==> src/rtl/coord_pkg.sv <==
// Shared types and constants for the coordinate frame parser.
// Latency: n/a (declarations only).
// Backpressure: n/a (declarations only).
package coord_pkg;

    typedef enum logic [1:0] {
        ST_IDLE    = 2'd0,
        ST_HDR     = 2'd1,
        ST_PAYLOAD = 2'd2,
        ST_CHECK   = 2'd3
    } state_t;

    localparam logic [7:0] HDR0_DEF      = 8'hAA;
    localparam logic [7:0] HDR1_DEF      = 8'h55;
    localparam int         PAYLOAD_BYTES = 12;
    localparam int         Q_FRAC_BITS   = 16;

    // Integer part (whole centimetres) of an unsigned Q16.16 coordinate.
    function automatic logic [15:0] q_int_part(input logic [31:0] v);
        return v[31:Q_FRAC_BITS];
    endfunction

endpackage

==> src/rtl/coord_timeout_cnt.sv <==
// Inter-byte silence counter: clears on activity, counts while enabled, pulses on limit.
// Latency: expire is combinational from the current count; the count wraps to 0 on expiry.
// Backpressure: none; clr takes priority over expiry so a byte on the limit cycle wins.
module coord_timeout_cnt #(
    parameter int unsigned LIMIT = 50_000
) (
    input  logic clk,
    input  logic rst_n,
    input  logic clr,
    input  logic en,
    output logic expire
);

    localparam int unsigned     W    = (LIMIT > 2) ? $clog2(LIMIT) : 1;
    localparam logic [W-1:0]    LAST = W'(LIMIT - 1);

    logic [W-1:0] cnt_q;
    logic [W-1:0] cnt_d;

    // Next count: activity clears, otherwise count up and wrap with a pulse at the limit.
    always_comb begin
        cnt_d  = cnt_q;
        expire = 1'b0;
        if (clr) begin
            cnt_d = '0;
        end else if (en) begin
            if (cnt_q == LAST) begin
                cnt_d  = '0;
                expire = 1'b1;
            end else begin
                cnt_d = cnt_q + 1'b1;
            end
        end
    end

    // Count register with synchronous reset.
    always_ff @(posedge clk) begin
        if (!rst_n) begin
            cnt_q <= '0;
        end else begin
            cnt_q <= cnt_d;
        end
    end

endmodule

==> src/rtl/coord_frame_parser.sv <==
// Parses AA 55 + 12-byte x/y/z payload + additive checksum from a UART byte stream.
// Latency: x/y/z/valid/frame_cnt update on the edge after the checksum byte; err is a 1-cycle pulse.
// Backpressure: none; every rx_valid byte is consumed, valid is sticky until clr.
module coord_frame_parser
    import coord_pkg::*;
#(
    parameter int unsigned TIMEOUT_CYCLES = 50_000,
    parameter logic [7:0]  HDR0           = HDR0_DEF,
    parameter logic [7:0]  HDR1           = HDR1_DEF
) (
    input  logic        clk,
    input  logic        rst_n,
    input  logic [7:0]  rx_data,
    input  logic        rx_valid,
    input  logic        clr,
    output logic [31:0] x,
    output logic [31:0] y,
    output logic [31:0] z,
    output logic        valid,
    output logic        err,
    output logic [7:0]  frame_cnt
);

    localparam logic [3:0] LAST_IDX = 4'(PAYLOAD_BYTES - 1);

    state_t       state_q,     state_d;
    logic [3:0]   idx_q,       idx_d;
    logic [7:0]   sum_q,       sum_d;
    logic [95:0]  stage_q,     stage_d;
    logic [31:0]  x_q,         x_d;
    logic [31:0]  y_q,         y_d;
    logic [31:0]  z_q,         z_d;
    logic         valid_q,     valid_d;
    logic         err_q,       err_d;
    logic [7:0]   frame_cnt_q, frame_cnt_d;
    logic         tmo_expire;

    // Silence timer runs only mid-frame; any received byte restarts it.
    coord_timeout_cnt #(
        .LIMIT (TIMEOUT_CYCLES)
    ) u_timeout (
        .clk    (clk),
        .rst_n  (rst_n),
        .clr    (rx_valid),
        .en     (state_q != ST_IDLE),
        .expire (tmo_expire)
    );

    // Frame FSM and output update; a completing good frame overrides a same-cycle clr.
    always_comb begin
        state_d     = state_q;
        idx_d       = idx_q;
        sum_d       = sum_q;
        stage_d     = stage_q;
        x_d         = x_q;
        y_d         = y_q;
        z_d         = z_q;
        valid_d     = valid_q;
        err_d       = 1'b0;
        frame_cnt_d = frame_cnt_q;

        if (clr) begin
            valid_d = 1'b0;
        end

        if (rx_valid) begin
            case (state_q)
                ST_IDLE: begin
                    if (rx_data == HDR0) begin
                        state_d = ST_HDR;
                    end
                end
                ST_HDR: begin
                    if (rx_data == HDR1) begin
                        state_d = ST_PAYLOAD;
                        idx_d   = '0;
                        sum_d   = '0;
                    end else if (rx_data != HDR0) begin
                        state_d = ST_IDLE;
                    end
                end
                ST_PAYLOAD: begin
                    stage_d = {stage_q[87:0], rx_data};
                    sum_d   = sum_q + rx_data;
                    idx_d   = idx_q + 1'b1;
                    if (idx_q == LAST_IDX) begin
                        state_d = ST_CHECK;
                    end
                end
                ST_CHECK: begin
                    state_d = ST_IDLE;
                    if (rx_data == sum_q) begin
                        x_d         = stage_q[95:64];
                        y_d         = stage_q[63:32];
                        z_d         = stage_q[31:0];
                        valid_d     = 1'b1;
                        frame_cnt_d = frame_cnt_q + 1'b1;
                    end else begin
                        err_d = 1'b1;
                    end
                end
                default: begin
                    state_d = ST_IDLE;
                end
            endcase
        end else if (tmo_expire) begin
            // Stalled sender: drop the partial frame and flag it.
            state_d = ST_IDLE;
            idx_d   = '0;
            sum_d   = '0;
            err_d   = 1'b1;
        end
    end

    // State and output registers with synchronous active-low reset.
    always_ff @(posedge clk) begin
        if (!rst_n) begin
            state_q     <= ST_IDLE;
            idx_q       <= '0;
            sum_q       <= '0;
            stage_q     <= '0;
            x_q         <= '0;
            y_q         <= '0;
            z_q         <= '0;
            valid_q     <= 1'b0;
            err_q       <= 1'b0;
            frame_cnt_q <= '0;
        end else begin
            state_q     <= state_d;
            idx_q       <= idx_d;
            sum_q       <= sum_d;
            stage_q     <= stage_d;
            x_q         <= x_d;
            y_q         <= y_d;
            z_q         <= z_d;
            valid_q     <= valid_d;
            err_q       <= err_d;
            frame_cnt_q <= frame_cnt_d;
        end
    end

    assign x         = x_q;
    assign y         = y_q;
    assign z         = z_q;
    assign valid     = valid_q;
    assign err       = err_q;
    assign frame_cnt = frame_cnt_q;

endmodule
==> config.mk <==
export PLATFORM = asap7
export DESIGN_NAME = coord_frame_parser
export DESIGN_NICKNAME = d
export VERILOG_FILES = /design/src/rtl/coord_pkg.sv /design/src/rtl/coord_timeout_cnt.sv /design/src/rtl/coord_frame_parser.sv
export SDC_FILE = /design/constraint.sdc
export NUM_CORES = 1
export LEC_CHECK = 0
export BUFFER_PORTS_ARGS = -buffer_cell BUFx2_ASAP7_75t_R
export CAP_MARGIN = 20
export CORE_AREA = 0.5 0.5 11.6 22.8
export CORNER = BC
export DETAILED_ROUTE_END_ITERATION = 10
export DIE_AREA = 0 0 12.1 23.3
export PLACE_DENSITY = 0.88
export SLEW_MARGIN = 5
export SYNTH_ARGS = -nofsm -noshare
export SYNTH_HDL_FRONTEND = slang
export SYNTH_SLANG_ARGS = --single-unit
==> constraint.sdc <==
# times in ps, capacitances in fF
create_clock -name clk -period 440 [get_ports clk]
set_input_delay 66 -clock clk [delete_from_list [all_inputs] [get_ports clk]]
set_output_delay 66 -clock clk [all_outputs]
set_load 2 [all_outputs]
After elaboration in Yosys (flattened, before gate mapping). Cells that the tools add are included.

Register bits: 232. Input port bits: 12. Output and inout port bits: 106.

$add $sub $neg: 4. Equality and inequality tests: 14. Multiplexer cells: 27. Bitwise operators: 1. Reduce and logical (&&, ||, !) cells: 8.

Operator list (count): 2-to-1 mux 8 bit (3); adder 16 x 1 -> 16 bit, second input constant (1); == test 16 bit, second input constant (1); 2-to-1 mux 16 bit (1); one-hot mux 8 bit (2 select lines) (1); 2-to-1 mux 2 bit (6); 2-to-1 mux 4 bit (3); 2-to-1 mux 1 bit (11); != test 3 bit, second input constant (3); adder 8 x 1 -> 8 bit, second input constant (1); adder 8 bit (1); == test 8 x 7 -> 1 bit, second input constant (1); == test 8 bit (1); == test 8 bit, second input constant (1); != test 8 bit, second input constant (1); one-hot mux 2 bit (4 select lines) (1); one-hot mux 4 bit (2 select lines) (1); AND reduction 3 bit (2); adder 4 x 1 -> 4 bit, second input constant (1); == test 2 bit, second input constant (2); == test 4 bit, second input constant (1); != test 4 bit, second input constant (1); AND reduction 4 bit (1); nonzero test 2 bit (2); 6 further kinds (6).

Depth between registers and ports, before layout. Gate-level depths: netlist (run 1).

Depth after elaboration: 6. Depth in mapped cells: 9. Gate-level depth less buffers: 7.

Cells and area by module. Synthesis (run 1) repeated with hierarchy kept, for this count alone.

Cell total of the unflattened synthesis: 1095. Area total of the unflattened synthesis: 143.219 um^2.

By module, submodules not included: coord_frame_parser (times used 1, cells each 1007, area each 131.235 um^2); coord_timeout_cnt (times used 1, cells each 88, area each 11.985 um^2).

Least setup slack after synthesis (run 1). Ideal clock, no wire load.

Kind: input -> register. Start point: input rx_data[2]. End point: register frame_cnt_q[7] (netlist: frame_cnt[7]). Arrival time: 262.8 ps. Setup slack: 162.2 ps. Cell stages on the path: 9. Buffers on the path: 2. Path through: BUFx4f -> XNOR2x1 -> OR4x1 -> OR4x1 -> BUFx3 -> OR5x1 -> OR3x1 -> XNOR2x1 -> AND2x2.

Cells in the longest elaborated chain, start to end: 2.

RTL lines: start, declared (RTL line coord_frame_parser.sv:13) `input logic [7:0] rx_data,`; == test 8 bit (RTL line coord_frame_parser.sv:92) `if (rx_data == sum_q) begin`; AND reduction 3 bit (no source line); end signal, assigned (RTL line coord_frame_parser.sv:138) `frame_cnt_q <= frame_cnt_d;`; end, declared (RTL line coord_frame_parser.sv:35) `logic [7:0] frame_cnt_q, frame_cnt_d;`.

No other way between the ends. A chain may end at the register's enable or synchronous reset.

Worst setup path in the final report (run 1).
Start point: register state_q[1]. End point: register sum_q[6].

Cells in the longest elaborated chain, start to end: 5. Elaborated cells between the ends (all ways): 11.

RTL lines: start, declared (RTL line coord_frame_parser.sv:26) `state_t state_q, state_d;`; start signal, assigned (RTL line coord_frame_parser.sv:129) `state_q <= state_d;`; nonzero test 2 bit (RTL line coord_frame_parser.sv:45) `.en (state_q != ST_IDLE),`; 2-to-1 mux 1 bit (RTL line coord_timeout_cnt.sv:26) `end else if (en) begin`; 2-to-1 mux 1 bit (RTL line coord_timeout_cnt.sv:24) `if (clr) begin`; nonzero test 2 bit (no source line); AND reduction 3 bit (no source line); end signal, assigned (RTL line coord_frame_parser.sv:131) `sum_q <= sum_d;`; end, declared (RTL line coord_frame_parser.sv:28) `logic [7:0] sum_q, sum_d;`.

Several ways; a longest one is shown, not always the timed one.

==> impl_metrics.env, run 1 <==
export IMPL_synth_area_leaders="DFFHQNx1 48%, OA211x2 16%, NAND2x1 11%, INVx1 5.7%, BUFx2 3.6%"
export IMPL_path_clk_slew_ps=16
export IMPL_grt_overflow_total=0
export IMPL_worst_slew_pin_slew_ps=166
export IMPL_seqPwrFrac=0.567
export IMPL_cts_tree="built"
export IMPL_final_core_util=0.641
export IMPL_dp_cells=1293
export IMPL_ys_flop_type="DFFHQNx1"
export IMPL_dr_total_vias=9099
export IMPL_drv_slew=0
export IMPL_setup_viol=0
export IMPL_synth_area_um2=142
export IMPL_rows=82
export IMPL_wl_per_cell_um=1.83
export IMPL_fin_area_um2=156
export IMPL_cts_htree_levels=1
export IMPL_crit_path_end_kind="flop"
export IMPL_tns_ps=0
export IMPL_synth_seq_area_share=0.475
export IMPL_slew_headroom=0.482
export IMPL_die_y_um=23.3
export IMPL_skew_ps=7.18
export IMPL_clkPwrFrac=0.411
export IMPL_clockBufferDepth=3
export IMPL_ys_ff_latch=232
export IMPL_postCtsHoldBufs=0
export IMPL_cts_resized=0
export IMPL_peakVddDrop_mv=8.12
export IMPL_worstPathRequired_ps=489
export IMPL_ys_async_sr_fraction=0
export IMPL_syn_to_final_growth_pct=9.91
export IMPL_power_density_nw_per_um2=8950
export IMPL_max_cap_violations=0
export IMPL_fp_coreArea_um2=244
export IMPL_period_needed_ps=307
export IMPL_clkLatencyLatePin_ps=63
export IMPL_startpoint_type="flop"
export IMPL_yosysUniqueCellTypes=36
export IMPL_gp_congestion=0.536
export IMPL_max_freq_ghz=3.25
export IMPL_final_hold_viol_count=0
export IMPL_swShare=0.212
export IMPL_total_leakage_power_uw=0.110
export IMPL_synth_cells=1080
export IMPL_synthTopCellsByCount="232 x DFFHQNx1, 196 x OA211x2, 185 x INVx1"
export IMPL_synth_top_area_cell="DFFHQNx1"
export IMPL_synth_compound_area_frac=0.203
export IMPL_antenna_cells=0
export IMPL_place_area_um2=151
export IMPL_fin_cells=1313
export IMPL_cts_buffers=12
export IMPL_synthSimpleGateAreaFrac=0.198
export IMPL_synth_comb_area_leader="compound AO/OA/AOI/OAI gates"
export IMPL_synth_most_common_cell="DFFHQNx1"
export IMPL_synth_top_area_frac=0.475
export IMPL_grt_setup_unrepaired="false"
export IMPL_netSwitchingPower_uw=297
export IMPL_grt_pass1_vias=8498
export IMPL_postCtsSetupBuffers=0
export IMPL_die_x_um=12.1
export IMPL_drive_gt1_frac=0.380
export IMPL_routed_via_density=6.93
export IMPL_drcViolationCount=0
export IMPL_synth_adder_area_share=0
export IMPL_ios=118
export IMPL_grt_max_degree=94
export IMPL_power_internal_uw=1100
export IMPL_yosysWarnings=1
export IMPL_p_comb_frac=0.023
export IMPL_syn_avg_cell_area_um2=0.132
export IMPL_timing_final_crit_share=0.699
export IMPL_cts_sinks=232
export IMPL_dieArea_um2=282
export IMPL_drt_total_wl_mm=2.40
export IMPL_io_buffers=117
export IMPL_fin_nets=1155
export IMPL_path_class="reg -> reg"
export IMPL_grt_pass1_wl_mm=3.94
export IMPL_dpl_hpwl_mm=1.65
export IMPL_ant_nets=0
export IMPL_cts_root_buffer="BUFx8"
export IMPL_synth_nets=1092
export IMPL_dr_pass1_iters=4
export IMPL_holdCritPathClass="in -> reg"
export IMPL_synth_xor_xnor_area_share=0.0272
export IMPL_grt_util_all_layers=0.102
export IMPL_crit_arrival_ps=356
export IMPL_crit_path_max_fanout=63
export IMPL_initial_utilization=0.584
export IMPL_first_iter_violations=369
export IMPL_status="completed"
## registers in the layout (all words and copies together) (netlist names)
register,flops
stage_q,96
x,32
y,32
z,32
u_timeout.cnt_q,16
frame_cnt,8
sum_q,8
idx_q,4
state_q,2
err,1
valid,1
## area by class of cell
class / instances / area (um2)
sequential: 232 / 67.7
fill: 1184 / 87.4
clock inverter: 3 / 0.758
clock buffer: 17 / 4.59
multi-input combinational: 587 / 61.1
inverter: 185 / 8.09
timing repair buffer: 125 / 9.48
tap: 164 / 4.78
## critical path, stage by stage, from the launching register on
cell	delay, ps
DFFHQNx1	64
INVx1	28
AND3x4	44
BUFx6f	45
NAND2x1	15
OR4x1	29
AOI22x1	12
## routing by layer
metal / routed length (um) / up-vias / track usage
M1: - / 3665 / -
M2: 897 / 4932 / 0.236
M3: 1270 / 450 / 0.220
M4: 192 / 52 / 0.0197
M5: 45 / 0 / 0.0175
M6: 0 / 0 / 0
M7: 0 / - / 0
## stage by stage
step | hold slack, ps | worst slack (ps) | total power [uW]
floorplan | 45.7 | 162 | 852
global placement | 47.0 | 111 | 853
detailed placement | 47.6 | 109 | 854
CTS | 21.6 | 144 | 1410
global route | 20.6 | 132 | 1420
finish | 23.0 | 133 | 1400
## layout by cell type (no fill, tap or decap), drive strengths merged, types with 3 or more instances in the layout
cell and n:
NOR2 6, XNOR2 16, AND4 7, OR4 13, XOR2 8, AOI21 5, AND2 26, BUF 142
OR2 34, AO32 4, OR5 3, OAI21 10, AO22 3, AOI211 3, OR3 13, AO21 16
OA211 196, NAND2 183, AND3 27, OA21 6, DFFHQN 232, INV 186
## power groups by stage
stage / registers, uW / clock network, uW / logic [uW]
floorplan: 822 / 0 / 30.2
global placement: 823 / 0 / 30.5
detailed placement: 823 / 0 / 31.0
CTS: 795 / 580 / 31.1
global route: 792 / 597 / 32.8
finish: 793 / 575 / 31.5
## worst paths after layout
kind / slack (ps) / cells past startpoint / to / from
hold reg to reg: 47 / 2 / stage_q[55] / stage_q[47]
hold / removal: 23 / 3 / valid / clr
setup reg to reg: 133 / 6 / sum_q[6] / state_q[1]
setup / recovery: 133 / 6 / sum_q[6] / state_q[1]
## cell families after synthesis
family                 count (synthesis)
AND/OR/NAND/NOR                      315
buffers and inverters                261
AO/OA/AOI/OAI                        248
flip-flops                           232
XOR/XNOR                              24
Power figures use the tool's default switching activity.
==> run 2, diff against run 1 <==
==> constraint.sdc (replaced) <==
# times in ps, capacitances in fF
create_clock -name clk -period 310 [get_ports clk]
set_input_delay 46.5 -clock clk [delete_from_list [all_inputs] [get_ports clk]]
set_output_delay 46.5 -clock clk [all_outputs]
set_load 2 [all_outputs]
==> impl_metrics.env, run 2 (synthesis gave the netlist of run 1 again) <==
export IMPL_status="completed"
export IMPL_drv_slew=0
export IMPL_path_clk_slew_ps=18
export IMPL_max_freq_ghz=3.70
export IMPL_dp_cells=1302
export IMPL_netSwitchingPower_uw=412
export IMPL_drt_total_wl_mm=2.48
export IMPL_min_to="valid"
export IMPL_grt_max_degree=97
export IMPL_r2r_end="u_timeout.cnt_q[15]"
export IMPL_worstPathRequired_ps=364
export IMPL_finalPower_uw=1970
export IMPL_peakVddDrop_mv=10.9
export IMPL_grt_pass1_wl_mm=4.02
export IMPL_tns_ps=0
export IMPL_grt_pass1_vias=8473
export IMPL_wl_per_cell_um=1.87
export IMPL_setup_viol=0
export IMPL_timing_final_crit_share=0.872
export IMPL_cp_common_cell="OR4x1"
export IMPL_io_buffers=117
export IMPL_dr_pass1_iters=6
export IMPL_cts_tree="built"
export IMPL_ant_nets=0
export IMPL_skew_ps=6.20
export IMPL_crit_path_end_kind="flop"
export IMPL_cts_htree_levels=1
export IMPL_final_hold_viol_count=0
export IMPL_postCtsHoldBufs=0
export IMPL_die_y_um=23.3
export IMPL_hp_start="clr"
export IMPL_hold_depth=3
export IMPL_cp_cell_sequence="OR4x1 > OR4x2 > OR4x1 > OR5x1 > OR2x2 > XOR2x2 > AND2x4"
export IMPL_slew_headroom=0.620
export IMPL_die_x_um=12.1
export IMPL_largest_reg_flops=96
export IMPL_dpl_hpwl_mm=1.72
export IMPL_period_needed_ps=270
export IMPL_first_iter_violations=357
export IMPL_worst_slew_pin_slew_ps=122
export IMPL_cts_resized=0
export IMPL_startpoint_type="flop"
export IMPL_final_core_util=0.645
export IMPL_clockBufferDepth=3
export IMPL_syn_to_final_growth_pct=10.4
export IMPL_drive_gt1_frac=0.385
export IMPL_seqPwrFrac=0.571
export IMPL_initial_utilization=0.584
export IMPL_total_leakage_power_uw=0.112
export IMPL_grt_overflow_total=0
export IMPL_clkLatencyLatePin_ps=62
export IMPL_grt_util_all_layers=0.105
export IMPL_grt_setup_unrepaired="false"
export IMPL_clkPwrFrac=0.406
export IMPL_path_class="reg -> reg"
export IMPL_cp_slowest_cell="DFFHQNx1"
export IMPL_power_density_nw_per_um2=12600
export IMPL_fin_area_um2=157
export IMPL_swShare=0.208
export IMPL_ios=118
export IMPL_routed_via_density=6.99
export IMPL_holdCritPathClass="in -> reg"
export IMPL_cts_sinks=232
export IMPL_power_internal_uw=1560
export IMPL_postCtsSetupBuffers=0
export IMPL_final_cell_mix="232 x DFFHQNx1, 196 x OA211x2, 185 x INVx1"
export IMPL_dieArea_um2=282
export IMPL_r2r_cells=7
export IMPL_crit_arrival_ps=325
export IMPL_final_common_cell="DFFHQNx1"
export IMPL_crit_path_max_fanout=5
export IMPL_gp_congestion=0.527
export IMPL_antenna_cells=0
export IMPL_drcViolationCount=0
export IMPL_max_stage_delay_ps=49
export IMPL_fin_cells=1322
export IMPL_dr_total_vias=9241
export IMPL_r2r_slack_ps=40
export IMPL_rows=82
export IMPL_place_area_um2=152
export IMPL_cts_buffers=12
export IMPL_fin_nets=1164
export IMPL_reg2reg_from="u_timeout.cnt_q[4]"
export IMPL_cts_root_buffer="BUFx8"
export IMPL_max_cap_violations=0
export IMPL_largest_register="stage_q"
export IMPL_fp_coreArea_um2=244
export IMPL_p_comb_frac=0.023
## run 2: metal layers
layer,wire length (um),part of all wire,global-route usage
M3,1310,0.53,0.227
M2,896,0.36,0.240
M4,219,0.088,0.0211
M5,53,0.021,0.0198
M6,0,0,0
M7,0,0,0
## run 2: cell type report
class / count / area (um2)
fill: 1154 / 86.7
clock buffer: 18 / 4.62
inverter: 185 / 8.09
timing repair buffer: 134 / 10.6
sequential: 232 / 67.7
multi-input combinational: 587 / 61.1
clock inverter: 2 / 0.394
tap: 164 / 4.78
## run 2: critical path, delay by kind of cell (launching register included)
family	cells	cell delay, ps
XOR/XNOR	1	25
flip-flops	1	49
AND/OR/NAND/NOR	6	188
## run 2: worst max path at each step
stage	start	endpoint
final	u_timeout.cnt_q[4]	u_timeout.cnt_q[15]
after global routing	u_timeout.cnt_q[4]	u_timeout.cnt_q[15]
after CTS	u_timeout.cnt_q[4]	u_timeout.cnt_q[15]
after detailed placement	u_timeout.cnt_q[4]	u_timeout.cnt_q[15]
after global placement	u_timeout.cnt_q[4]	u_timeout.cnt_q[15]
after floorplan	u_timeout.cnt_q[4]	u_timeout.cnt_q[15]
## run 2: stage by stage
stage	worst slack, ps	hold WS [ps]
2_1_floorplan	45.7	45.7
3_3_place_gp	41.0	47.3
3_5_place_dp	37.8	47.5
4_1_cts	43.0	3.86
5_1_grt	36.3	2.29
6_report	39.7	3.34
## run 2: power by group through the flow
stage | registers, uW | logic [uW] | clock network [uW]
after floorplan | 1170 | 42.8 | 0
after global placement | 1170 | 43.7 | 0
after detailed placement | 1170 | 44.2 | 0
after CTS | 1130 | 44.5 | 806
after global routing | 1130 | 46.8 | 832
final | 1130 | 45.0 | 802
==> run 3, diff against run 2 <==
--- a/config.mk
+++ b/config.mk
@@ -12,6 +12,7 @@
 export DETAILED_ROUTE_END_ITERATION = 10
 export DIE_AREA = 0 0 12.1 23.3
 export PLACE_DENSITY = 0.88
+export REMOVE_ABC_BUFFERS = 1
 export SLEW_MARGIN = 5
 export SYNTH_ARGS = -nofsm -noshare
 export SYNTH_HDL_FRONTEND = slang
==> impl_metrics.env, run 3 (synthesis gave the netlist of run 1 again) <==
export IMPL_min_to="valid"
export IMPL_drcViolationCount=0
export IMPL_cts_tree="built"
export IMPL_cp_slowest_cell="DFFHQNx1"
export IMPL_max_stage_delay_ps=53
export IMPL_top_usage_layer="M2"
export IMPL_power_density_nw_per_um2=12400
export IMPL_grt_overflow_total=0
export IMPL_drt_total_wl_mm=2.23
export IMPL_fin_cells=1322
export IMPL_dr_pass1_iters=4
export IMPL_wl_per_cell_um=1.69
export IMPL_skew_ps=6.12
export IMPL_use_m4=0.0170
export IMPL_dieArea_um2=282
export IMPL_crit_path_max_fanout=56
export IMPL_io_buffers=117
export IMPL_setup_viol=0
export IMPL_tns_ps=0
export IMPL_initial_utilization=0.584
export IMPL_antenna_cells=0
export IMPL_grt_util_all_layers=0.0954
export IMPL_routed_via_density=6.85
export IMPL_fp_coreArea_um2=244
export IMPL_clkLatencyLatePin_ps=61
export IMPL_r2r_end="y[14]"
export IMPL_max_cap_violations=0
export IMPL_worstPathRequired_ps=368
export IMPL_crit_arrival_ps=338
export IMPL_fin_area_um2=157
export IMPL_grt_pass1_wl_mm=3.76
export IMPL_timing_final_crit_share=0.901
export IMPL_hold_depth=3
export IMPL_grt_pass1_vias=8504
export IMPL_final_cell_mix="232 x DFFHQNx1, 196 x OA211x2, 185 x INVx1"
export IMPL_startpoint_type="flop"
export IMPL_rows=82
export IMPL_syn_to_final_growth_pct=10.3
export IMPL_cts_resized=0
export IMPL_dpl_hpwl_mm=1.51
export IMPL_dr_total_vias=9051
export IMPL_dp_cells=1304
export IMPL_r2r_slack_ps=31
export IMPL_status="completed"
export IMPL_drv_slew=0
export IMPL_max_freq_ghz=3.58
export IMPL_final_core_util=0.644
export IMPL_die_y_um=23.3
export IMPL_holdCritPathClass="in -> reg"
export IMPL_peakVddDrop_mv=9.25
export IMPL_ios=118
export IMPL_cts_root_buffer="BUFx8"
export IMPL_gr_usage_m3=0.205
export IMPL_crit_path_end_kind="flop"
export IMPL_place_ws_ps=34.7
export IMPL_cts_sinks=232
export IMPL_ant_nets=0
export IMPL_final_common_cell="DFFHQNx1"
export IMPL_setup_ws_ps=30.7
export IMPL_worst_slew_pin_slew_ps=133
export IMPL_fin_nets=1166
export IMPL_cts_buffers=12
export IMPL_reg2reg_from="sum_q[5]"
export IMPL_clockBufferDepth=3
export IMPL_period_needed_ps=279
export IMPL_postCtsSetupBuffers=0
export IMPL_largest_reg_flops=96
export IMPL_total_leakage_power_uw=0.112
export IMPL_cp_cell_sequence="XNOR2x2 > OR4x1 > OR4x2 > BUFx6f > OR2x2 > OA211x2"
export IMPL_postCtsHoldBufs=0
export IMPL_first_iter_violations=298
export IMPL_drive_gt1_frac=0.385
export IMPL_grt_max_degree=64
export IMPL_slew_headroom=0.585
export IMPL_path_clk_slew_ps=16
export IMPL_cts_htree_levels=1
export IMPL_grt_setup_unrepaired="false"
export IMPL_r2r_cells=6
export IMPL_m2_usage=0.223
export IMPL_path_class="reg -> reg"
export IMPL_final_hold_viol_count=0
export IMPL_place_area_um2=152
export IMPL_hp_start="clr"
export IMPL_die_x_um=12.1
export IMPL_gp_congestion=0.519
export IMPL_largest_register="stage_q"
## run 3: changes by cell type in the layout (fill, tap and decap cells not counted), sizes merged
cell	before	now
BUF	152	153
CKINVDC	1	0
## run 3: power breakdown
group / internal (uW) / total, uW / switching [uW] / leakage, uW
clock network: 401 / 774 / 373 / 0.00448
registers: 1130 / 1130 / 1.31 / 0.0383
logic: 16.1 / 45.3 / 29.1 / 0.0690
## run 3: worst max-delay path by stage
stage               cells past startpoint                   to  slack (ps)                from
CTS                                     7  u_timeout.cnt_q[15]          41  u_timeout.cnt_q[4]
finish                                  6                y[14]          31            sum_q[5]
global placement                        8         frame_cnt[7]          37          rx_data[4]
detailed placement                      8         frame_cnt[7]          35          rx_data[4]
floorplan                               4             sum_q[5]        -166          state_q[1]
global route                            7  u_timeout.cnt_q[15]          35  u_timeout.cnt_q[4]
## run 3: final cells by class
type	instances	area, um2
multi-input cells	587	61.1
well taps	164	4.78
clock inverters	1	0.146
clock buffers	17	4.43
inverters	185	8.09
repair buffers	136	10.8
fillers	1191	86.9
flip-flops and latches	232	67.7
## run 3: stage by stage
stage	power (uW)	hold WS, ps
floorplan	1190	45.7
global placement	1210	47.3
detailed placement	1210	47.7
CTS	1960	6.90
global route	1980	6.13
finish	1950	7.59
## run 3: routing by layer
layer  wire (um)  share of wire
M7             0              0
M6             3         0.0013
M5            43          0.019
M4           172          0.077
M3          1140           0.51
M2           872           0.39
## run 3: worst max-delay path: cells and delay by family (launching register included)
kind | cells | cell delay, ps
and+or+nand+nor | 3 | 103
xor gates and xnor gates | 1 | 32
DFF | 1 | 53
AOI/OAI and AO/OA | 1 | 26
buffers and inverters | 1 | 22
